`config.mk`:
```
export PLATFORM = ihp-sg13g2
export DESIGN_NAME = z_core_lsu_flat
export DESIGN_NICKNAME = d
export VERILOG_FILES = /design/src/rtl/z_core_pkg.sv /design/src/rtl/z_core_lsu_if.sv /design/src/rtl/z_core_lsu_align.sv /design/src/rtl/z_core_lsu.sv /design/src/flat_wrapper.sv
export SDC_FILE = /design/constraint.sdc
export NUM_CORES = 1
export LEC_CHECK = 0
export BUFFER_PORTS_ARGS = -buffer_cell sg13g2_buf_4
export CAP_MARGIN = 20
export CORE_MARGIN = 22
export CORE_UTILIZATION = 35
export DETAILED_ROUTE_END_ITERATION = 8
export PLACE_DENSITY_LB_ADDON = 0.05
export SYNTH_ARGS = -nofsm -noshare
export SYNTH_HDL_FRONTEND = slang
export SYNTH_HIERARCHICAL = 1
export SYNTH_SLANG_ARGS = --single-unit
```
`constraint.sdc`:
```
create_clock -name clk -period 5.3 [get_ports clk]
set_input_delay 0.53 -clock clk [delete_from_list [all_inputs] [get_ports clk]]
set_output_delay 0.53 -clock clk [all_outputs]
set_load 0.02 [all_outputs]
```
`src/rtl/z_core_pkg.sv`:
```
// Shared definitions for the z_core load/store unit: funct3 size codes,
// FSM state encodings, response codes and a funct3 legality helper.
package z_core_pkg;

  // RISC-V funct3 size/sign codes; bit 2 selects zero extension on loads.
  localparam logic [2:0] F3Byte  = 3'b000;
  localparam logic [2:0] F3Half  = 3'b001;
  localparam logic [2:0] F3Word  = 3'b010;
  localparam logic [2:0] F3Dbl   = 3'b011;
  localparam logic [2:0] F3ByteU = 3'b100;
  localparam logic [2:0] F3HalfU = 3'b101;
  localparam logic [2:0] F3WordU = 3'b110;

  // LSU FSM state encodings.
  localparam logic [1:0] StIdle  = 2'd0;
  localparam logic [1:0] StBeat0 = 2'd1;
  localparam logic [1:0] StBeat1 = 2'd2;
  localparam logic [1:0] StResp  = 2'd3;

  // Completion status carried into the response.
  typedef enum logic [1:0] {
    RespOk,
    RespBusErr,
    RespMisaligned,
    RespUnsupported
  } lsu_resp_e;

  // True when funct3 names an access the LSU implements; wide = 64-bit bus.
  function automatic logic f3_supported(input logic wen, input logic [2:0] funct3,
                                        input logic wide);
    if (wen) begin
      return (funct3 inside {F3Byte, F3Half, F3Word}) || (wide && funct3 == F3Dbl);
    end
    return (funct3 inside {F3Byte, F3Half, F3Word, F3ByteU, F3HalfU}) ||
           (wide && (funct3 inside {F3Dbl, F3WordU}));
  endfunction

endpackage

```
`src/rtl/z_core_lsu_if.sv`:
```
// Bundle of the core request/response and memory bus signals of the LSU.
// slave: the LSU's view. master: the core + memory side driving it.
interface z_core_lsu_if #(
  parameter int unsigned DATA_WIDTH = 32,
  parameter int unsigned ADDR_WIDTH = 32,
  parameter int unsigned STRB_WIDTH = DATA_WIDTH / 8
);
  logic                  req_valid;
  logic                  req_ready;
  logic                  req_wen;
  logic [2:0]            req_funct3;
  logic [ADDR_WIDTH-1:0] req_addr;
  logic [DATA_WIDTH-1:0] req_wdata;
  logic                  resp_valid;
  logic [DATA_WIDTH-1:0] resp_rdata;
  logic                  resp_err;
  logic                  resp_misaligned;
  logic                  mem_req;
  logic                  mem_wen;
  logic [ADDR_WIDTH-1:0] mem_addr;
  logic [DATA_WIDTH-1:0] mem_wdata;
  logic [STRB_WIDTH-1:0] mem_wstrb;
  logic [DATA_WIDTH-1:0] mem_rdata;
  logic                  mem_ready;
  logic                  mem_err;

  modport slave (
    input  req_valid, req_wen, req_funct3, req_addr, req_wdata,
    input  mem_rdata, mem_ready, mem_err,
    output req_ready, resp_valid, resp_rdata, resp_err, resp_misaligned,
    output mem_req, mem_wen, mem_addr, mem_wdata, mem_wstrb
  );

  modport master (
    output req_valid, req_wen, req_funct3, req_addr, req_wdata,
    output mem_rdata, mem_ready, mem_err,
    input  req_ready, resp_valid, resp_rdata, resp_err, resp_misaligned,
    input  mem_req, mem_wen, mem_addr, mem_wdata, mem_wstrb
  );
endinterface

```
`src/rtl/z_core_lsu_align.sv`:
```
// Combinational lane alignment for the LSU: store data/strobe placement over a
// two-beat window, misalignment detection, and load byte extraction/extension.
module z_core_lsu_align
  import z_core_pkg::*;
#(
  parameter int unsigned DATA_WIDTH = 32,
  parameter int unsigned STRB_WIDTH = DATA_WIDTH / 8
) (
  // request side (store placement, misalignment)
  input  logic [2:0]                   req_funct3_i,
  input  logic [$clog2(STRB_WIDTH)-1:0] req_offset_i,
  input  logic [DATA_WIDTH-1:0]        req_wdata_i,
  output logic [DATA_WIDTH-1:0]        wdata_lo_o,
  output logic [DATA_WIDTH-1:0]        wdata_hi_o,
  output logic [STRB_WIDTH-1:0]        wstrb_lo_o,
  output logic [STRB_WIDTH-1:0]        wstrb_hi_o,
  output logic                         misaligned_o,
  // load side (uses the captured request attributes)
  input  logic [2:0]                   ld_funct3_i,
  input  logic [$clog2(STRB_WIDTH)-1:0] ld_offset_i,
  input  logic [DATA_WIDTH-1:0]        ld_rdata_lo_i,
  input  logic [DATA_WIDTH-1:0]        ld_rdata_hi_i,
  output logic [DATA_WIDTH-1:0]        ld_rdata_o
);

  logic [3:0]              req_nbytes;
  logic [DATA_WIDTH-1:0]   wdata_masked;
  logic [2*DATA_WIDTH-1:0] wdata_wide;
  logic [2*STRB_WIDTH-1:0] strb_wide;

  // Store path: keep only the access bytes, then place them across two beats.
  always_comb begin
    req_nbytes   = 4'd1 << req_funct3_i[1:0];
    wdata_masked = '0;
    strb_wide    = '0;
    for (int i = 0; i < int'(STRB_WIDTH); i++) begin
      if (i < int'(req_nbytes)) wdata_masked[8*i +: 8] = req_wdata_i[8*i +: 8];
    end
    for (int i = 0; i < int'(2 * STRB_WIDTH); i++) begin
      strb_wide[i] = (i >= int'(req_offset_i)) &&
                     (i < int'(req_offset_i) + int'(req_nbytes));
    end
    wdata_wide   = {{DATA_WIDTH{1'b0}}, wdata_masked} << {req_offset_i, 3'b000};
    misaligned_o = (int'(req_offset_i) + int'(req_nbytes)) > int'(STRB_WIDTH);
  end

  assign wdata_lo_o = wdata_wide[DATA_WIDTH-1:0];
  assign wdata_hi_o = wdata_wide[2*DATA_WIDTH-1:DATA_WIDTH];
  assign wstrb_lo_o = strb_wide[STRB_WIDTH-1:0];
  assign wstrb_hi_o = strb_wide[2*STRB_WIDTH-1:STRB_WIDTH];

  logic [3:0]              ld_nbytes;
  logic [2*DATA_WIDTH-1:0] rdata_shift;
  logic [DATA_WIDTH-1:0]   rdata_raw;
  logic                    msb;
  logic                    fill;

  // Load path: merge both beats, shift the access down to byte 0, then extend.
  always_comb begin
    ld_nbytes   = 4'd1 << ld_funct3_i[1:0];
    rdata_shift = {ld_rdata_hi_i, ld_rdata_lo_i} >> {ld_offset_i, 3'b000};
    rdata_raw   = rdata_shift[DATA_WIDTH-1:0];
    case (ld_funct3_i[1:0])
      2'b00:   msb = rdata_raw[7];
      2'b01:   msb = rdata_raw[15];
      2'b10:   msb = rdata_raw[31];
      default: msb = rdata_raw[DATA_WIDTH-1];
    endcase
    fill       = msb & ~ld_funct3_i[2];
    ld_rdata_o = '0;
    for (int i = 0; i < int'(STRB_WIDTH); i++) begin
      ld_rdata_o[8*i +: 8] = (i < int'(ld_nbytes)) ? rdata_raw[8*i +: 8] : {8{fill}};
    end
  end

endmodule

```
`src/rtl/z_core_lsu.sv`:
```
// RISC-V load/store unit: accepts one core request at a time, issues one bus
// beat (or two for a split misaligned access) and returns a one-cycle response.
// Optional feature macro: Z_CORE_LSU_MISALIGN_SPLIT_EN splits misaligned
// accesses into two aligned beats instead of rejecting them.
module z_core_lsu
  import z_core_pkg::*;
#(
  parameter int unsigned DATA_WIDTH = 32,
  parameter int unsigned ADDR_WIDTH = 32,
  parameter int unsigned STRB_WIDTH = DATA_WIDTH / 8
) (
  input logic           clk,
  input logic           reset,
  z_core_lsu_if.slave   bus
);

  localparam int unsigned OffW = $clog2(STRB_WIDTH);
`ifdef Z_CORE_LSU_MISALIGN_SPLIT_EN
  localparam bit SplitEn = 1'b1;
`else
  localparam bit SplitEn = 1'b0;
`endif

  logic [1:0]            state_q, state_d;
  logic                  mem_req_q, mem_req_d;
  logic                  mem_wen_q, mem_wen_d;
  logic [ADDR_WIDTH-1:0] mem_addr_q, mem_addr_d;
  logic [DATA_WIDTH-1:0] mem_wdata_q, mem_wdata_d;
  logic [STRB_WIDTH-1:0] mem_wstrb_q, mem_wstrb_d;
  lsu_resp_e             resp_code_q, resp_code_d;
  logic [DATA_WIDTH-1:0] resp_rdata_q, resp_rdata_d;
  logic [2:0]            funct3_q, funct3_d;
  logic [OffW-1:0]       offset_q, offset_d;
  logic                  wen_q, wen_d;
  logic                  split_q, split_d;
  logic [DATA_WIDTH-1:0] wdata_hi_q, wdata_hi_d;
  logic [STRB_WIDTH-1:0] wstrb_hi_q, wstrb_hi_d;
  logic [DATA_WIDTH-1:0] rdata_lo_q, rdata_lo_d;

  logic [OffW-1:0]       req_offset;
  logic [DATA_WIDTH-1:0] wdata_lo, wdata_hi, ld_rdata, ld_rdata_lo;
  logic [STRB_WIDTH-1:0] wstrb_lo, wstrb_hi;
  logic                  misaligned;
  logic                  supported;

  assign req_offset  = bus.req_addr[OffW-1:0];
  assign supported   = f3_supported(bus.req_wen, bus.req_funct3, DATA_WIDTH == 64);
  // In BEAT1 the first beat's word sits in rdata_lo_q; otherwise it is on the bus.
  assign ld_rdata_lo = (state_q == StBeat1) ? rdata_lo_q : bus.mem_rdata;

  z_core_lsu_align #(
    .DATA_WIDTH (DATA_WIDTH),
    .STRB_WIDTH (STRB_WIDTH)
  ) u_align (
    .req_funct3_i  (bus.req_funct3),
    .req_offset_i  (req_offset),
    .req_wdata_i   (bus.req_wdata),
    .wdata_lo_o    (wdata_lo),
    .wdata_hi_o    (wdata_hi),
    .wstrb_lo_o    (wstrb_lo),
    .wstrb_hi_o    (wstrb_hi),
    .misaligned_o  (misaligned),
    .ld_funct3_i   (funct3_q),
    .ld_offset_i   (offset_q),
    .ld_rdata_lo_i (ld_rdata_lo),
    .ld_rdata_hi_i (bus.mem_rdata),
    .ld_rdata_o    (ld_rdata)
  );

  // Next-state logic: request decode, beat sequencing and response capture.
  always_comb begin
    state_d      = state_q;
    mem_req_d    = 1'b0;
    mem_wen_d    = mem_wen_q;
    mem_addr_d   = mem_addr_q;
    mem_wdata_d  = mem_wdata_q;
    mem_wstrb_d  = mem_wstrb_q;
    resp_code_d  = resp_code_q;
    resp_rdata_d = resp_rdata_q;
    funct3_d     = funct3_q;
    offset_d     = offset_q;
    wen_d        = wen_q;
    split_d      = split_q;
    wdata_hi_d   = wdata_hi_q;
    wstrb_hi_d   = wstrb_hi_q;
    rdata_lo_d   = rdata_lo_q;
    unique case (state_q)
      StIdle: begin
        if (bus.req_valid) begin
          funct3_d = bus.req_funct3;
          offset_d = req_offset;
          wen_d    = bus.req_wen;
          split_d  = 1'b0;
          if (!supported) begin
            state_d      = StResp;
            resp_code_d  = RespUnsupported;
            resp_rdata_d = '0;
          end else if (misaligned && !SplitEn) begin
            state_d      = StResp;
            resp_code_d  = RespMisaligned;
            resp_rdata_d = '0;
          end else begin
            state_d     = StBeat0;
            mem_req_d   = 1'b1;
            mem_wen_d   = bus.req_wen;
            mem_addr_d  = {bus.req_addr[ADDR_WIDTH-1:OffW], {OffW{1'b0}}};
            mem_wstrb_d = bus.req_wen ? wstrb_lo : '1;
            mem_wdata_d = bus.req_wen ? wdata_lo : '0;
            wdata_hi_d  = wdata_hi;
            wstrb_hi_d  = wstrb_hi;
            split_d     = misaligned;
          end
        end
      end
      StBeat0: begin
        if (bus.mem_ready) begin
          rdata_lo_d = bus.mem_rdata;
          if (bus.mem_err) begin
            state_d      = StResp;
            resp_code_d  = RespBusErr;
            resp_rdata_d = '0;
          end else if (split_q) begin
            state_d     = StBeat1;
            mem_req_d   = 1'b1;
            mem_addr_d  = mem_addr_q + ADDR_WIDTH'(STRB_WIDTH);
            mem_wstrb_d = wen_q ? wstrb_hi_q : '1;
            mem_wdata_d = wen_q ? wdata_hi_q : '0;
          end else begin
            state_d      = StResp;
            resp_code_d  = RespOk;
            resp_rdata_d = wen_q ? '0 : ld_rdata;
          end
        end
      end
      StBeat1: begin
        if (bus.mem_ready) begin
          state_d = StResp;
          if (bus.mem_err) begin
            resp_code_d  = RespBusErr;
            resp_rdata_d = '0;
          end else begin
            resp_code_d  = RespOk;
            resp_rdata_d = wen_q ? '0 : ld_rdata;
          end
        end
      end
      StResp:  state_d = StIdle;
      default: state_d = StIdle;
    endcase
  end

  // State and output registers with asynchronous reset.
  always_ff @(posedge clk or posedge reset) begin
    if (reset) begin
      state_q      <= StIdle;
      mem_req_q    <= 1'b0;
      mem_wen_q    <= 1'b0;
      mem_addr_q   <= '0;
      mem_wdata_q  <= '0;
      mem_wstrb_q  <= '1;
      resp_code_q  <= RespOk;
      resp_rdata_q <= '0;
      funct3_q     <= '0;
      offset_q     <= '0;
      wen_q        <= 1'b0;
      split_q      <= 1'b0;
      wdata_hi_q   <= '0;
      wstrb_hi_q   <= '0;
      rdata_lo_q   <= '0;
    end else begin
      state_q      <= state_d;
      mem_req_q    <= mem_req_d;
      mem_wen_q    <= mem_wen_d;
      mem_addr_q   <= mem_addr_d;
      mem_wdata_q  <= mem_wdata_d;
      mem_wstrb_q  <= mem_wstrb_d;
      resp_code_q  <= resp_code_d;
      resp_rdata_q <= resp_rdata_d;
      funct3_q     <= funct3_d;
      offset_q     <= offset_d;
      wen_q        <= wen_d;
      split_q      <= split_d;
      wdata_hi_q   <= wdata_hi_d;
      wstrb_hi_q   <= wstrb_hi_d;
      rdata_lo_q   <= rdata_lo_d;
    end
  end

  assign bus.req_ready       = (state_q == StIdle);
  assign bus.resp_valid      = (state_q == StResp);
  assign bus.resp_rdata      = resp_rdata_q;
  assign bus.resp_err        = (resp_code_q != RespOk);
  assign bus.resp_misaligned = (resp_code_q == RespMisaligned);
  assign bus.mem_req         = mem_req_q;
  assign bus.mem_wen         = mem_wen_q;
  assign bus.mem_addr        = mem_addr_q;
  assign bus.mem_wdata       = mem_wdata_q;
  assign bus.mem_wstrb       = mem_wstrb_q;

endmodule

```
`src/flat_wrapper.sv`:
```
// flat-port wrapper written by rule: the top's interface ports become plain ports
module z_core_lsu_flat import z_core_pkg::*;
#(
  parameter int unsigned DATA_WIDTH = 32,
  parameter int unsigned ADDR_WIDTH = 32,
  parameter int unsigned STRB_WIDTH = DATA_WIDTH / 8
)
  (clk, reset, bus_req_valid, bus_req_wen, bus_req_funct3, bus_req_addr, bus_req_wdata, bus_mem_rdata, bus_mem_ready, bus_mem_err, bus_req_ready, bus_resp_valid, bus_resp_rdata, bus_resp_err, bus_resp_misaligned, bus_mem_req, bus_mem_wen, bus_mem_addr, bus_mem_wdata, bus_mem_wstrb);
  z_core_lsu_if #(.DATA_WIDTH(DATA_WIDTH), .ADDR_WIDTH(ADDR_WIDTH), .STRB_WIDTH(STRB_WIDTH)) bus_i ();
  input logic clk;
  input logic reset;
  input wire logic [$bits(bus_i.req_valid)-1:0] bus_req_valid;
  input wire logic [$bits(bus_i.req_wen)-1:0] bus_req_wen;
  input wire logic [$bits(bus_i.req_funct3)-1:0] bus_req_funct3;
  input wire logic [$bits(bus_i.req_addr)-1:0] bus_req_addr;
  input wire logic [$bits(bus_i.req_wdata)-1:0] bus_req_wdata;
  input wire logic [$bits(bus_i.mem_rdata)-1:0] bus_mem_rdata;
  input wire logic [$bits(bus_i.mem_ready)-1:0] bus_mem_ready;
  input wire logic [$bits(bus_i.mem_err)-1:0] bus_mem_err;
  output wire logic [$bits(bus_i.req_ready)-1:0] bus_req_ready;
  output wire logic [$bits(bus_i.resp_valid)-1:0] bus_resp_valid;
  output wire logic [$bits(bus_i.resp_rdata)-1:0] bus_resp_rdata;
  output wire logic [$bits(bus_i.resp_err)-1:0] bus_resp_err;
  output wire logic [$bits(bus_i.resp_misaligned)-1:0] bus_resp_misaligned;
  output wire logic [$bits(bus_i.mem_req)-1:0] bus_mem_req;
  output wire logic [$bits(bus_i.mem_wen)-1:0] bus_mem_wen;
  output wire logic [$bits(bus_i.mem_addr)-1:0] bus_mem_addr;
  output wire logic [$bits(bus_i.mem_wdata)-1:0] bus_mem_wdata;
  output wire logic [$bits(bus_i.mem_wstrb)-1:0] bus_mem_wstrb;
  assign bus_i.req_valid = bus_req_valid;
  assign bus_i.req_wen = bus_req_wen;
  assign bus_i.req_funct3 = bus_req_funct3;
  assign bus_i.req_addr = bus_req_addr;
  assign bus_i.req_wdata = bus_req_wdata;
  assign bus_i.mem_rdata = bus_mem_rdata;
  assign bus_i.mem_ready = bus_mem_ready;
  assign bus_i.mem_err = bus_mem_err;
  assign bus_req_ready = bus_i.req_ready;
  assign bus_resp_valid = bus_i.resp_valid;
  assign bus_resp_rdata = bus_i.resp_rdata;
  assign bus_resp_err = bus_i.resp_err;
  assign bus_resp_misaligned = bus_i.resp_misaligned;
  assign bus_mem_req = bus_i.mem_req;
  assign bus_mem_wen = bus_i.mem_wen;
  assign bus_mem_addr = bus_i.mem_addr;
  assign bus_mem_wdata = bus_i.mem_wdata;
  assign bus_mem_wstrb = bus_i.mem_wstrb;
  z_core_lsu #(.DATA_WIDTH(DATA_WIDTH), .ADDR_WIDTH(ADDR_WIDTH), .STRB_WIDTH(STRB_WIDTH)) u_core (.clk(clk), .reset(reset), .bus(bus_i));
endmodule
```
Word level (Yosys, flattened, before mapping) --
Index checks and enable logic that the tools add are counted.
Operators by class: bitwise operators 4, order comparisons 16, reduce and logical (&&, ||, !) cells 18, shift-type cells 4, $add $sub $neg 1, muxes and demuxes 49, equality and inequality tests 16
Operator list (number):
- $mux W32 | 16
- $lt A3 B32 Y1 const A | 2
- $mux W8 | 8
- $pmux W32 S2 | 1
- $shr A64 B5 Y32 | 1
- $lt A1 B32 Y1 const A | 1
- $lt A2 B32 Y1 const A | 1
- $shl A32 B5 Y32 | 1
- $mux W4 | 5
- $lt A1 B4 Y1 const A | 4
- $lt A2 B4 Y1 const A | 4
- $mux W2 | 8
- $ne A2 B2 Y1 const B | 5
- $mux W1 | 8
- $shl A1 B2 Y4 const A | 2
- $reduce_and A7 Y1 | 1
- $eq A2 B2 Y1 const B | 3
- $eq A3 B3 Y1 const B | 2
- $pmux W2 S3 | 1
- $reduce_bool A3 Y1 | 2
- $add A2 B4 Y5 | 1
- $gt A5 B3 Y1 const B | 1
- $reduce_and A5 Y1 | 1
- $reduce_bool A5 Y1 | 1
- 19 further kinds | 28
Storage, ports and cells: bits of input ports 105, register bits after elaboration 144, output and inout bits 106

Longest topological paths before layout --
Gate-level depths: netlist of the first run.
depth in word-level cells 10, mapped depth 12

Hierarchy --
Netlist of the first run, hierarchy kept.
By module, submodules not included:
- z_core_lsu | cells each 479, sequential area each 6956.4 sq um, times used 1, area each 11532.3 sq um
- z_core_lsu_align | cells each 268, sequential area each 0.0 sq um, times used 1, area each 3659.6 sq um

Worst setup path after synthesis of the first run --
OpenSTA, ideal clock, no wires.
path type input -> register, from input bus_req_funct3[1], to register u_core.mem_addr_q[12], in the netlist u_core/bus.mem_addr[12], data required time 5178 ps, arrival 1648 ps, stages on the path 10, slack 3530 ps, library setup time 122 ps, buffers on the path 5, cells stage by stage buf_1 > buf_1 > o21ai_1 > o21ai_1 > or3_1 > a221oi_1 > buf_8 > buf_16 > buf_16 > mux2_1
RTL lines:
- start: declaration | RTL line flat_wrapper.sv:14 | input wire logic [$bits(bus_i.req_funct3)-1:0] bus_req_funct3;
- $shl A1 B2 Y4 | RTL line z_core_lsu_align.sv:33 | req_nbytes = 4'd1 << req_funct3_i[1:0];
- $add A2 B4 Y5 | RTL line z_core_lsu_align.sv:44 | misaligned_o = (int'(req_offset_i) + int'(req_nbytes)) > int'(STRB_WIDTH);
- $gt A5 B3 Y1 | RTL line z_core_lsu_align.sv:44
- net u_core.misaligned | RTL line z_core_lsu.sv:43 | logic misaligned;
- $ne A2 B2 Y1 (no source line)
- $reduce_and A7 Y1 (no source line)
- end signal: assignment | RTL line z_core_lsu.sv:174 | mem_addr_q <= mem_addr_d;
- end: declaration | RTL line z_core_lsu.sv:27 | logic [ADDR_WIDTH-1:0] mem_addr_q, mem_addr_d;
The timed path passes the listed nets, and every way through them passes these cells. The select of a mux whose other input is x is not followed. A chain may end at the register's enable or synchronous reset.

Worst setup path in the final report of the first run --
from register u_core.state_q[0], to register u_core.resp_rdata_q[19], in the netlist u_core/bus.resp_rdata[19]
On the way: cells in the longest elaborated chain, start to end 10
RTL lines:
- start: declaration | RTL line z_core_lsu.sv:24 | logic [1:0] state_q, state_d;
- start signal: assignment | RTL line z_core_lsu.sv:155 | state_q <= StIdle;
- start signal: assignment | RTL line z_core_lsu.sv:171 | state_q <= state_d;
- $eq A2 B2 Y1 | RTL line z_core_lsu.sv:49 | assign ld_rdata_lo = (state_q == StBeat1) ? rdata_lo_q : bus.mem_rdata;
- $mux W32 | RTL line z_core_lsu.sv:49
- net u_core.ld_rdata_lo[31] | RTL line z_core_lsu.sv:41 | logic [DATA_WIDTH-1:0] wdata_lo, wdata_hi, ld_rdata, ld_rdata_lo;
- $shr A64 B5 Y32 | RTL line z_core_lsu_align.sv:61 | rdata_shift = {ld_rdata_hi_i, ld_rdata_lo_i} >> {ld_offset_i, 3'b000};
- $pmux W1 S2 | RTL line z_core_lsu_align.sv:63 | case (ld_funct3_i[1:0])
- $and A1 B1 Y1 | RTL line z_core_lsu_align.sv:69 | fill = msb & ~ld_funct3_i[2];
- $mux W8 | RTL line z_core_lsu_align.sv:72 | ld_rdata_o[8*i +: 8] = (i < int'(ld_nbytes)) ? rdata_raw[8*i +: 8] : {8{fill}};
- net u_core.ld_rdata[19] | RTL line z_core_lsu.sv:41
- $mux W32 | RTL line z_core_lsu.sv:131, z_core_lsu.sv:143
- $mux W32 | RTL line z_core_lsu.sv:138 | if (bus.mem_err) begin
- $mux W32 | RTL line z_core_lsu.sv:116 | if (bus.mem_ready) begin
- $pmux W32 S2 | RTL line z_core_lsu.sv:87 | unique case (state_q)
- end signal: assignment | RTL line z_core_lsu.sv:178 | resp_rdata_q <= resp_rdata_d;
- end: declaration | RTL line z_core_lsu.sv:31 | logic [DATA_WIDTH-1:0] resp_rdata_q, resp_rdata_d;
The timed path passes the listed nets, and every way through them passes these cells. The select of a mux whose other input is x is not followed.

==> summary.txt, run 1 <==
Floorplanning
  – Well Taps: 0
  – Initial Util: 35.3%
  – Die ar.: 62200 µm²
  – Die width: 249 µm
  – # IOs: 211
  – Placement Rows: 54
  – Die height: 249 µm
  – Core ar.: 41800 µm²

CTS
  – Worst skew pair latency: 370 ps
  – CTS tree: built
  – H-tree level count: 5
  – Clock sink count: 142
  – Root buffer cell: buf_8
  – CTS Buf Count: 49
  – Clock buffer depth: 3
  – Post-CTS Hold Buffers: 0
  – Post-CTS sizing: 0
  – Reg clk slew, reported paths: 30 ps
  – Setup bufs post-CTS: 0

STA
  – Max Slew Vio Count: 0
  – Tcrit/Tclk final: 43.8%
  – Worst Max-Slew Pin Slew: 618 ps
  – Setup violators final: 0
  – Post-route worst setup slack: 2980 ps
  – Relative slew slack: 75.3%
  – Setup TNS: 0 ps
  – Max Clk Rate: 0.431 GHz
  – Max-fanout violation count: 1
  – Final Hold Fails: 0
  – Minimum clock period: 2320 ps
  – RSZ-0062 raised after global routing: false
  – Final Skew: 11.2 ps

Cells and area
  – Fillers: 2462
  – Area of the multi-input gates: 6520 µm²
  – Layout area overhead: 28.6%
  – Nets: 1085
  – Fraction of layout instances using a drive strength above 1: 26.3%
  – Diode count: 0
  – FF/Latch Area: 6960 µm²
  – Layout Cells excl Fill: 992

Detailed routing
  – Iter 0 DRT Violations: 192
  – DRC viols: 0
  – DRT antenna net count: 0
  – Via Count: 6015
  – WL Metal4: 48 µm
  – Final WL: 34.4 mm
  – Pre-Repair DR Iteration Count: 7
  – Metal2 WL: 16.0 mm
  – Wire length per cell: 34.7 µm
  – Metal3 wire len: 18.4 mm
  – Vias per cell: 6.06

Placement
  – IO Port Bufs: 208
  – RD Place Congestion: 0.559
  – Post-DP HPWL: 28.1 mm
  – Place WS: 2760 ps
  – Placed cell count: 929

Power
  – Max VDD drop: 3.66 mV
  – Pwr Density: 298 nW/µm²
  – Leak: 1580 nW
  – Design Power: 5.66 mW

Global route
  – Vias in the first global route: 6865
  – GRT overflow: 0
  – Total track usage: 7.35%
  – Largest net degree at the start of global routing: 17
  – Initial antenna violation count: 0
  – First-pass GRT wire length: 51.1 mm

Setup path
  – FF-to-FF path depth: 11
  – Launch point of the worst reg-to-reg path: u_core/state_q[0]$_DFFE_PP0P_
  – Crit end category: flop
  – CP Max Fanout: 8
  – Reg2reg end: u_core/bus.resp_rdata[19]$_DFFE_PP0P_
  – Crit start category: flop
  – WP data required: 5550 ps
  – WP data arrival: 2580 ps
  – WS Path Type: flop to flop
  – Internal reg-to-reg setup slack: 2980 ps

Min path
  – Hold Crit Start: u_core/bus.mem_wdata[3]$_DFFE_PP0P_
  – WHS Endpoint: u_core/bus.mem_wdata[3]$_DFFE_PP0P_
  – Hold Path Class: flop to flop
  – Hold path depth: 2

Outcome
  – Violated checks: max-fanout violations
  – Outcome: finished, violations left

Run
  – # Max-Cap Violations: 0

Logic synthesis
  – Mean Syn Cell Area: 21.1 µm²
  – Yosys warns: 5
  – Mapped Cells: 699
  – Synthesized cell area: 14800 µm²
-- worst max-delay path by stage --
stage               slack, ps                     startpoint  cells after the start                               endpoint
floorplan                2140                          reset                      1    u_core/bus.mem_addr[10]$_DFFE_PP0P_
global route             2810  u_core/state_q[0]$_DFFE_PP0P_                     11  u_core/bus.resp_rdata[20]$_DFFE_PP0P_
CTS                      2940  u_core/state_q[0]$_DFFE_PP0P_                     11  u_core/bus.resp_rdata[19]$_DFFE_PP0P_
global placement         2840                bus_req_addr[1]                     10    u_core/bus.mem_addr[14]$_DFFE_PP0P_
finish                   2980  u_core/state_q[0]$_DFFE_PP0P_                     11  u_core/bus.resp_rdata[19]$_DFFE_PP0P_
detailed placement       2760                bus_req_addr[1]                     10    u_core/bus.mem_addr[12]$_DFFE_PP0P_
-- through the flow --
stage                     cell area [µm²]  utilization, %  hold WS [ps]
after floorplan                     14800               -           299
after global placement              17400            41.6           297
after detailed placement            17400            41.6           298
after CTS                           19000            45.4           304
after global routing                19000            45.4           305
final                               19000            45.4           304
-- routing by layer --
metal	GRT usage, %	share of wire [%]
Metal3	13.9	53
Metal4	0	0.14
Metal2	15.5	46
Metal5	0	0.25
-- flip-flops by register name, indices dropped and copies added, names as in the netlist --
signal / flops
u_core/bus.mem_wdata: 32
u_core/bus.resp_rdata: 32
u_core/rdata_lo_q: 32
u_core/bus.mem_addr: 30
u_core/bus.mem_wstrb: 4
u_core/funct3_q: 3
u_core/offset_q: 2
u_core/resp_code_q: 2
u_core/state_q: 2
u_core/bus.mem_req: 1
u_core/bus.mem_wen: 1
u_core/wen_q: 1
-- power breakdown --
part	switching (mW)	total [mW]	internal, mW
Clock	0.395	1.30	0.902
Sequential	0.204	2.36	2.15
Combinational	0.849	2.01	1.16
-- worst max-delay path, stage by stage (launching register included) --
cell and delay [ps]:
dfrbpq_1 240, nand2b_1 200, buf_1 240, buf_1 260
mux2_1 250, mux4_1 240, mux2_1 170, buf_1 130
buf_1 140, a21o_1 140, and2_1 80, mux2_1 110
-- cell type report --
cell class,count,area share [%]
inverters,41,1.25
multi-input cells,447,34.4
clock buffers,49,7.93
flip-flops and latches,142,36.7
repair buffers,297,19.3
clock inverters,14,0.402
tie cells,2,0.0765
-- cell usage in the layout, fill, tap and decap left out, drive strengths merged --
cell type and count:
buf 346, mux2 161, dfrbpq 142, and2 74
o21ai 65, inv 55, nand3 32, mux4 32
a21o 27, nand2 27, nor2 5, or2 4
nand2b 4, nand3b 4, nor2b 3, nor3 3
a21oi 2, tielo 2, or3 1, a221oi 1
and3 1, a22oi 1
(Power assumes the default switching activity.)
==> run 2, diff against run 1 <==
Settings changed: ABC_AREA set to 1.
Clock period 5.3 ns to 2.15 ns, I/O delays scaled along.
==> run 2 against run 1 <==
Net effect:
- critical endpoint is now u_core/bus.resp_rdata[14]$_DFFE_PP0P_
- first-iteration DRC count increased by 77%
- the flow still finishes with violations (max-fanout violations)
- clock power increased by 150%
- core utilization increased by 1.5 points
- worst setup slack got worse by 2700 ps
- critical path depth increased by 4
- largest cell class is now multi-input combinational cells
- synthesized cell count increased by 78%
- sequential share of layout area decreased by 3.9 points
- synthesized area increased by 8.8%
==> summary.txt, run 2 <==
Setup path
  – Crit start category: flop
  – WP data required: 2400 ps (-3150 ps)
  – Crit-path cells: inv_1, nand2_1, buf_1, buf_1, buf_1, nand2_1, o21ai_1, inv_1, o21ai_1, nand3_1, nand2_1, inv_1, nor3_1, nand3_1, nand2_1
  – WS Path Type: flop to flop
  – CP Max Fanout: 7 (-1)
  – CP bufs+invs: 6 (+2)
  – CP max stage delay: 200 ps (-60 ps)
  – Cell mode on critical path: nand2_1
  – Crit end category: flop
  – CP max-delay cell: dfrbpq_1
  – Family with the most delay on the worst path: simple AND/OR/NAND/NOR gates
  – WP data arrival: 2100 ps (-480 ps)

Detailed routing
  – Iter 0 DRT Violations: 339 (+77%)
  – DRT antenna net count: 0 (unchanged)
  – Via Count: 9026 (+50%)
  – Pre-Repair DR Iteration Count: 4 (-3)
  – Final WL: 44.0 mm (+28%)
  – WL Metal4: 425 µm (+790%)
  – Metal3 wire len: 23.9 mm (+30%)
  – Wire length per cell: 27.3 µm (-21%)
  – Vias per cell: 5.61 (-7.5%)
  – DRC viols: 0 (unchanged)
  – Metal2 WL: 19.6 mm (+23%)

STA
  – Minimum clock period: 1850 ps (-476 ps)
  – Max Slew Vio Count: 0 (unchanged)
  – Setup violators final: 0 (unchanged)
  – Worst Max-Slew Pin Slew: 294 ps (-324 ps)
  – Final Skew: 10.3 ps (-0.887 ps)
  – Final Hold Fails: 0 (unchanged)
  – Tcrit/Tclk final: 85.8% (+42 points)
  – Setup TNS: 0 ps (unchanged)
  – Max Clk Rate: 0.542 GHz (+26%)
  – RSZ-0062 raised after global routing: false
  – Relative slew slack: 88.3% (+13 points)
  – Max-fanout violation count: 1 (unchanged)

Cells and area
  – Fillers: 2834 (+15%)
  – Fraction of layout instances using a drive strength above 1: 17.9% (-8.4 points)
  – Nets: 1703 (+57%)
  – Layout area overhead: 32.2%
  – Commonest non-fill, non-tap cell in the layout: nand2_1
  – Most frequent cells in the layout: nand2_1 (370), buf_4 (209), buf_1 (167)
  – Diode count: 0 (unchanged)
  – Fin util: 46.9% (+1.5 points)

Global route
  – First-pass GRT wire length: 66.0 mm (+29%)
  – Vias in the first global route: 9729 (+42%)
  – Largest net degree at the start of global routing: 17 (unchanged)
  – Total track usage: 8.72% (+1.4 points)
  – Initial antenna violation count: 0 (unchanged)
  – GRT overflow: 0 (unchanged)

CTS
  – H-tree level count: 5 (unchanged)
  – Reg clk slew, reported paths: 30 ps (about the same)
  – Clock sink count: 142 (unchanged)
  – Clock buffer depth: 3 (unchanged)
  – Setup bufs post-CTS: 0 (unchanged)
  – CTS Buf Count: 49 (unchanged)
  – CTS tree: built
  – Root buffer cell: buf_8
  – Worst skew pair latency: 370 ps (about the same)
  – Post-CTS sizing: 0 (unchanged)
  – Post-CTS Hold Buffers: 21 (+21)

Power
  – Part of the power in registers: 39.7% (-1.9 points)
  – Design Power: 13.8 mW (+140%)
  – Switch Pwr: 4.49 mW (+210%)
  – Logic pwr share: 37.0% (+1.6 points)
  – Leak: 1630 nW (+3.3%)
  – Switching share of power: 32.5% (+6.9 points)
  – Max VDD drop: 26.0 mV (+610%)
  – Clock share of power: 23.3% (+0.4 points)
  – Int Power: 9.34 mW (+120%)
  – Pwr Density: 651 nW/µm² (+120%)

Floorplanning
  – Core ar.: 45300 µm² (+8.3%)
  – Well Taps: 0 (unchanged)
  – Die ar.: 66700 µm² (+7.2%)
  – Placement Rows: 56 (+3.7%)
  – # IOs: 211 (unchanged)
  – Die width: 258 µm (+3.5%)
  – Initial Util: 35.4% (+0.15 points)
  – Die height: 258 µm (+3.5%)

Logic synthesis
  – Synthesized cell area: 16100 µm² (+8.8%)
  – Mean Syn Cell Area: 12.9 µm² (-39%)
  – Yosys warns: 5 (unchanged)
  – Mapped Cells: 1245 (+78%)

Min path
  – Hold Path Class: input port to flop

Outcome
  – Violated checks: max-fanout violations
  – Outcome: finished, violations left

Placement
  – RD Place Congestion: 0.547 (-2.1%)
  – IO Port Bufs: 208 (unchanged)
  – Post-DP HPWL: 36.1 mm (+29%)

Run
  – # Max-Cap Violations: 0 (unchanged)
==> run 2: worst reg2reg max path, delay by kind of cell, from the launching register on <==
kind	cells	stage delay, ps
AO/OA/AOI/OAI	2	200
buffers and inverters	6	670
flip-flops	1	200
AND/OR/NAND/NOR	7	680
==> run 2: path summary, 6_finish.rpt <==
| check | from | endpoint | slack (ps) | cells after the start |
|---|---|---|---|---|
| min in group asynchronous | reset | u_core/bus.mem_addr[8]$_DFFE_PP0P_ | 100 | 2 |
| max | u_core/state_q[0]$_DFFE_PP0P_ | u_core/bus.resp_rdata[14]$_DFFE_PP0P_ | 300 | 15 |
| max in group asynchronous | reset | u_core/bus.mem_wdata[20]$_DFFE_PP0P_ | 1350 | 5 |
| max reg2reg | u_core/state_q[0]$_DFFE_PP0P_ | u_core/bus.resp_rdata[14]$_DFFE_PP0P_ | 300 | 15 |
| min | bus_mem_rdata[29] | u_core/rdata_lo_q[29]$_DFFE_PP0P_ | 30 | 3 |
| min reg2reg | u_core/bus.mem_addr[22]$_DFFE_PP0P_ | u_core/bus.mem_addr[22]$_DFFE_PP0P_ | 290 | 2 |
==> run 2: area by class of cell <==
type,instances,area (µm²),share of cell area [%]
timing repair buffer,406,4710,22.2
tie,2,14.5,0.0684
clock inverter,14,76.2,0.359
inverter,154,858,4.04
sequential,142,6960,32.8
multi-input combinational,843,7120,33.5
clock buffer,49,1500,7.08
==> run 2: per-layer routing <==
metal   up-vias  share of wire, %  GRT usage [%]
Metal1     4806                 -              -
Metal2     4139                45           17.9
Metal3       77                54           17.0
Metal4        4              0.97              0
Metal5        -            0.0068              0
==> run 2: power by group through the flow <==
stage	Clock, mW	Sequential (mW)	Combinational [mW]
6_report	3.23	5.49	5.12
5_1_grt	3.41	5.58	5.70
4_1_cts	3.28	5.50	5.16
3_5_place_dp	0	5.53	5.11
3_3_place_gp	0	5.51	5.12
2_1_floorplan	0	5.81	2.84
==> run 2: through the flow <==
step | cell area, µm² | cells | hold WS (ps) | setup slack, ps
floorplan | 16100 | 1246 | 265 | 490
global placement | 19200 | 1521 | 279 | 369
detailed placement | 19200 | 1521 | 281 | 329
CTS | 21200 | 1605 | 1.51 | 309
global route | 21200 | 1610 | 0.129 | 64.3
finish | 21200 | 1610 | 29.5 | 305
==> run 3, diff against run 2 <==
Settings changed: CELL_PAD_IN_SITES_DETAIL_PLACEMENT set to 0, CELL_PAD_IN_SITES_GLOBAL_PLACEMENT set to 1.
==> run 3 against run 2 <==
Net effect:
- the run still ends with max-fanout violations unresolved
- die area stayed put
- non-clock buffer count is 4 lower
- sequential power hardly changed
- register-to-register slack better by 120 ps
==> summary.txt, run 3 (synthesis gave the netlist of run 2 again) <==
Setup path
  – WP data required: 2410 ps (about the same)
  – Crit end category: flop
  – CP max stage delay: 190 ps (about the same)
  – Cell mode on critical path: nand2_1
  – Crit start category: flop
  – CP Max Fanout: 8 (+1)
  – WP data arrival: 1990 ps (-110 ps)
  – WS Path Type: flop to flop
  – CP max-delay cell: dfrbpq_1
  – Crit-path cells: inv_1, nand2_1, buf_1, o21ai_1, nand2_1, nand3_1, nand3_1, nand2_1, nand2_2, buf_1, nand2_2, inv_1, nor3_1, nand3_1, nand2_1

Placement
  – IO Port Bufs: 208 (unchanged)
  – RD Place Congestion: 0.552 (+0.93%)
  – Post-DP HPWL: 36.1 mm (about the same)

CTS
  – CTS Buf Count: 49 (unchanged)
  – Reg clk slew, reported paths: 30 ps (about the same)
  – H-tree level count: 5 (unchanged)
  – Root buffer cell: buf_8
  – Clock sink count: 142 (unchanged)
  – Post-CTS sizing: 0 (unchanged)
  – Worst skew pair latency: 380 ps (about the same)
  – CTS tree: built
  – Setup bufs post-CTS: 0 (unchanged)
  – Clock buffer depth: 3 (unchanged)

Global route
  – Initial antenna violation count: 0 (unchanged)
  – Vias in the first global route: 9635 (-0.97%)
  – Total track usage: 8.62% (-0.097 points)
  – GRT overflow: 0 (unchanged)
  – First-pass GRT wire length: 65.1 mm (-1.3%)
  – Largest net degree at the start of global routing: 17 (unchanged)

Floorplanning
  – Core ar.: 45300 µm² (unchanged)
  – Die width: 258 µm (unchanged)
  – Die height: 258 µm (unchanged)
  – Placement Rows: 56 (unchanged)
  – Initial Util: 35.4% (unchanged)
  – # IOs: 211 (unchanged)
  – Die ar.: 66700 µm² (unchanged)
  – Well Taps: 0 (unchanged)

Outcome
  – Outcome: finished, violations left
  – Violated checks: max-fanout violations

Cells and area
  – Diode count: 0 (unchanged)
  – Commonest non-fill, non-tap cell in the layout: nand2_1
  – Nets: 1699 (-0.23%)
  – Layout area overhead: 32.3% (about the same)
  – Most frequent cells in the layout: nand2_1 (370), buf_4 (209), inv_1 (163)
  – Fraction of layout instances using a drive strength above 1: 17.9% (+0.045 points)
  – Fin util: 46.9% (about the same)

STA
  – Max Clk Rate: 0.578 GHz (+6.7%)
  – RSZ-0062 raised after global routing: false
  – Max-fanout violation count: 1 (unchanged)
  – Tcrit/Tclk final: 80.4% (-5.4 points)
  – Worst Max-Slew Pin Slew: 329 ps (+35.5 ps)
  – Minimum clock period: 1730 ps (-115 ps)
  – Relative slew slack: 86.9% (-1.4 points)
  – Setup violators final: 0 (unchanged)
  – Max Slew Vio Count: 0 (unchanged)
  – Final Skew: 18.4 ps (+8.05 ps)
  – Final Hold Fails: 0 (unchanged)
  – Setup TNS: 0 ps (unchanged)

Min path
  – Hold Path Class: input port to flop

Power
  – Logic pwr share: 37.1% (about the same)
  – Switching share of power: 32.4% (-0.044 points)
  – Clock share of power: 23.2% (about the same)
  – Leak: 1630 nW (-0.29%)
  – Int Power: 9.34 mW (about the same)
  – Part of the power in registers: 39.6% (about the same)
  – Switch Pwr: 4.48 mW (-0.21%)
  – Pwr Density: 651 nW/µm² (-0.11%)
  – Max VDD drop: 24.7 mV (-4.9%)
  – Design Power: 13.8 mW (about the same)

Detailed routing
  – Wire length per cell: 27.2 µm (-0.67%)
  – Vias per cell: 5.54 (-1.2%)
  – DRT antenna net count: 0 (unchanged)
  – Final WL: 43.6 mm (-0.92%)
  – Top layer used by detailed routing: Metal4
  – Via Count: 8899 (-1.4%)
  – Metal3 wire len: 23.5 mm (-1.8%)
  – Pre-Repair DR Iteration Count: 4 (unchanged)
  – Metal2 WL: 19.7 mm (+0.29%)
  – Iter 0 DRT Violations: 279 (-18%)
  – WL Metal4: 406 µm (-4.5%)
  – DRC viols: 0 (unchanged)

Run
  – # Max-Cap Violations: 0 (unchanged)
-- run 3: cell types whose count changed in the layout (fill, tap and decap cells not counted) --
cell	delta
buf_1	-8
dlygate4sd3_1	+4
-- run 3: metal layers --
layer   vias to the layer above  GRT usage (%)
Metal3                       85           16.7
Metal1                     4831              -
Metal4                        0              0
Metal2                     3983           17.8
Metal5                        -              0
-- run 3: final timing paths --
path                                                     start                                     to  slack [ps]  depth (start not counted)
setup / recovery                 u_core/state_q[0]$_DFFE_PP0P_  u_core/bus.resp_rdata[24]$_DFFE_PP0P_         420                         15
hold / removal                                bus_req_addr[31]    u_core/bus.mem_addr[31]$_DFFE_PP0P_          30                          3
setup reg to reg                 u_core/state_q[0]$_DFFE_PP0P_  u_core/bus.resp_rdata[24]$_DFFE_PP0P_         420                         15
hold reg to reg            u_core/bus.mem_addr[29]$_DFFE_PP0P_    u_core/bus.mem_addr[29]$_DFFE_PP0P_         290                          2
max in group asynchronous                                reset     u_core/bus.mem_addr[2]$_DFFE_PP0P_        1380                          5
min in group asynchronous                                reset   u_core/bus.resp_rdata[6]$_DFFE_PP0P_         220                          3
-- run 3: per-stage QoR --
stage | cells | worst slack (ps) | hold WS (ps) | cell area (µm²)
finish | 1606 | 420 | 33.3 | 21200
floorplan | 1246 | 490 | 265 | 16100
detailed placement | 1513 | 387 | 281 | 19200
global placement | 1513 | 402 | 278 | 19200
CTS | 1596 | 386 | 4.80 | 21100
global route | 1606 | 197 | 3.03 | 21200
-- run 3: final cells by class --
type,instances,area [µm²]
fill,2864,24100
multi-input combinational,843,7120
sequential,142,6960
timing repair buffer,402,4710
clock buffer,49,1500
inverter,154,858
clock inverter,14,76.2
tie,2,14.5
-- run 3: what timing repair did --
item / CTS / global route
setup endpoints to repair: 0 / 0
hold buffers: 20 / 10
hold endpoints to repair: 20 / 10
-- run 3: power groups by stage --
| stage | clock (mW) | sequential, mW | combinational [mW] |
|---|---|---|---|
| final | 3.21 | 5.48 | 5.13 |
| after global placement | 0 | 5.51 | 5.15 |
| after CTS | 3.26 | 5.49 | 5.18 |
| after detailed placement | 0 | 5.51 | 5.14 |
| after floorplan | 0 | 5.81 | 2.84 |
| after global routing | 3.39 | 5.57 | 5.72 |
-- run 3: worst max-delay path, delay by kind of cell (launching register included) --
family | cells | cell delay, ps
AND/OR/NAND/NOR | 10 | 830
AO/OA/AOI/OAI | 1 | 180
buffers and inverters | 4 | 420
flip-flops | 1 | 190
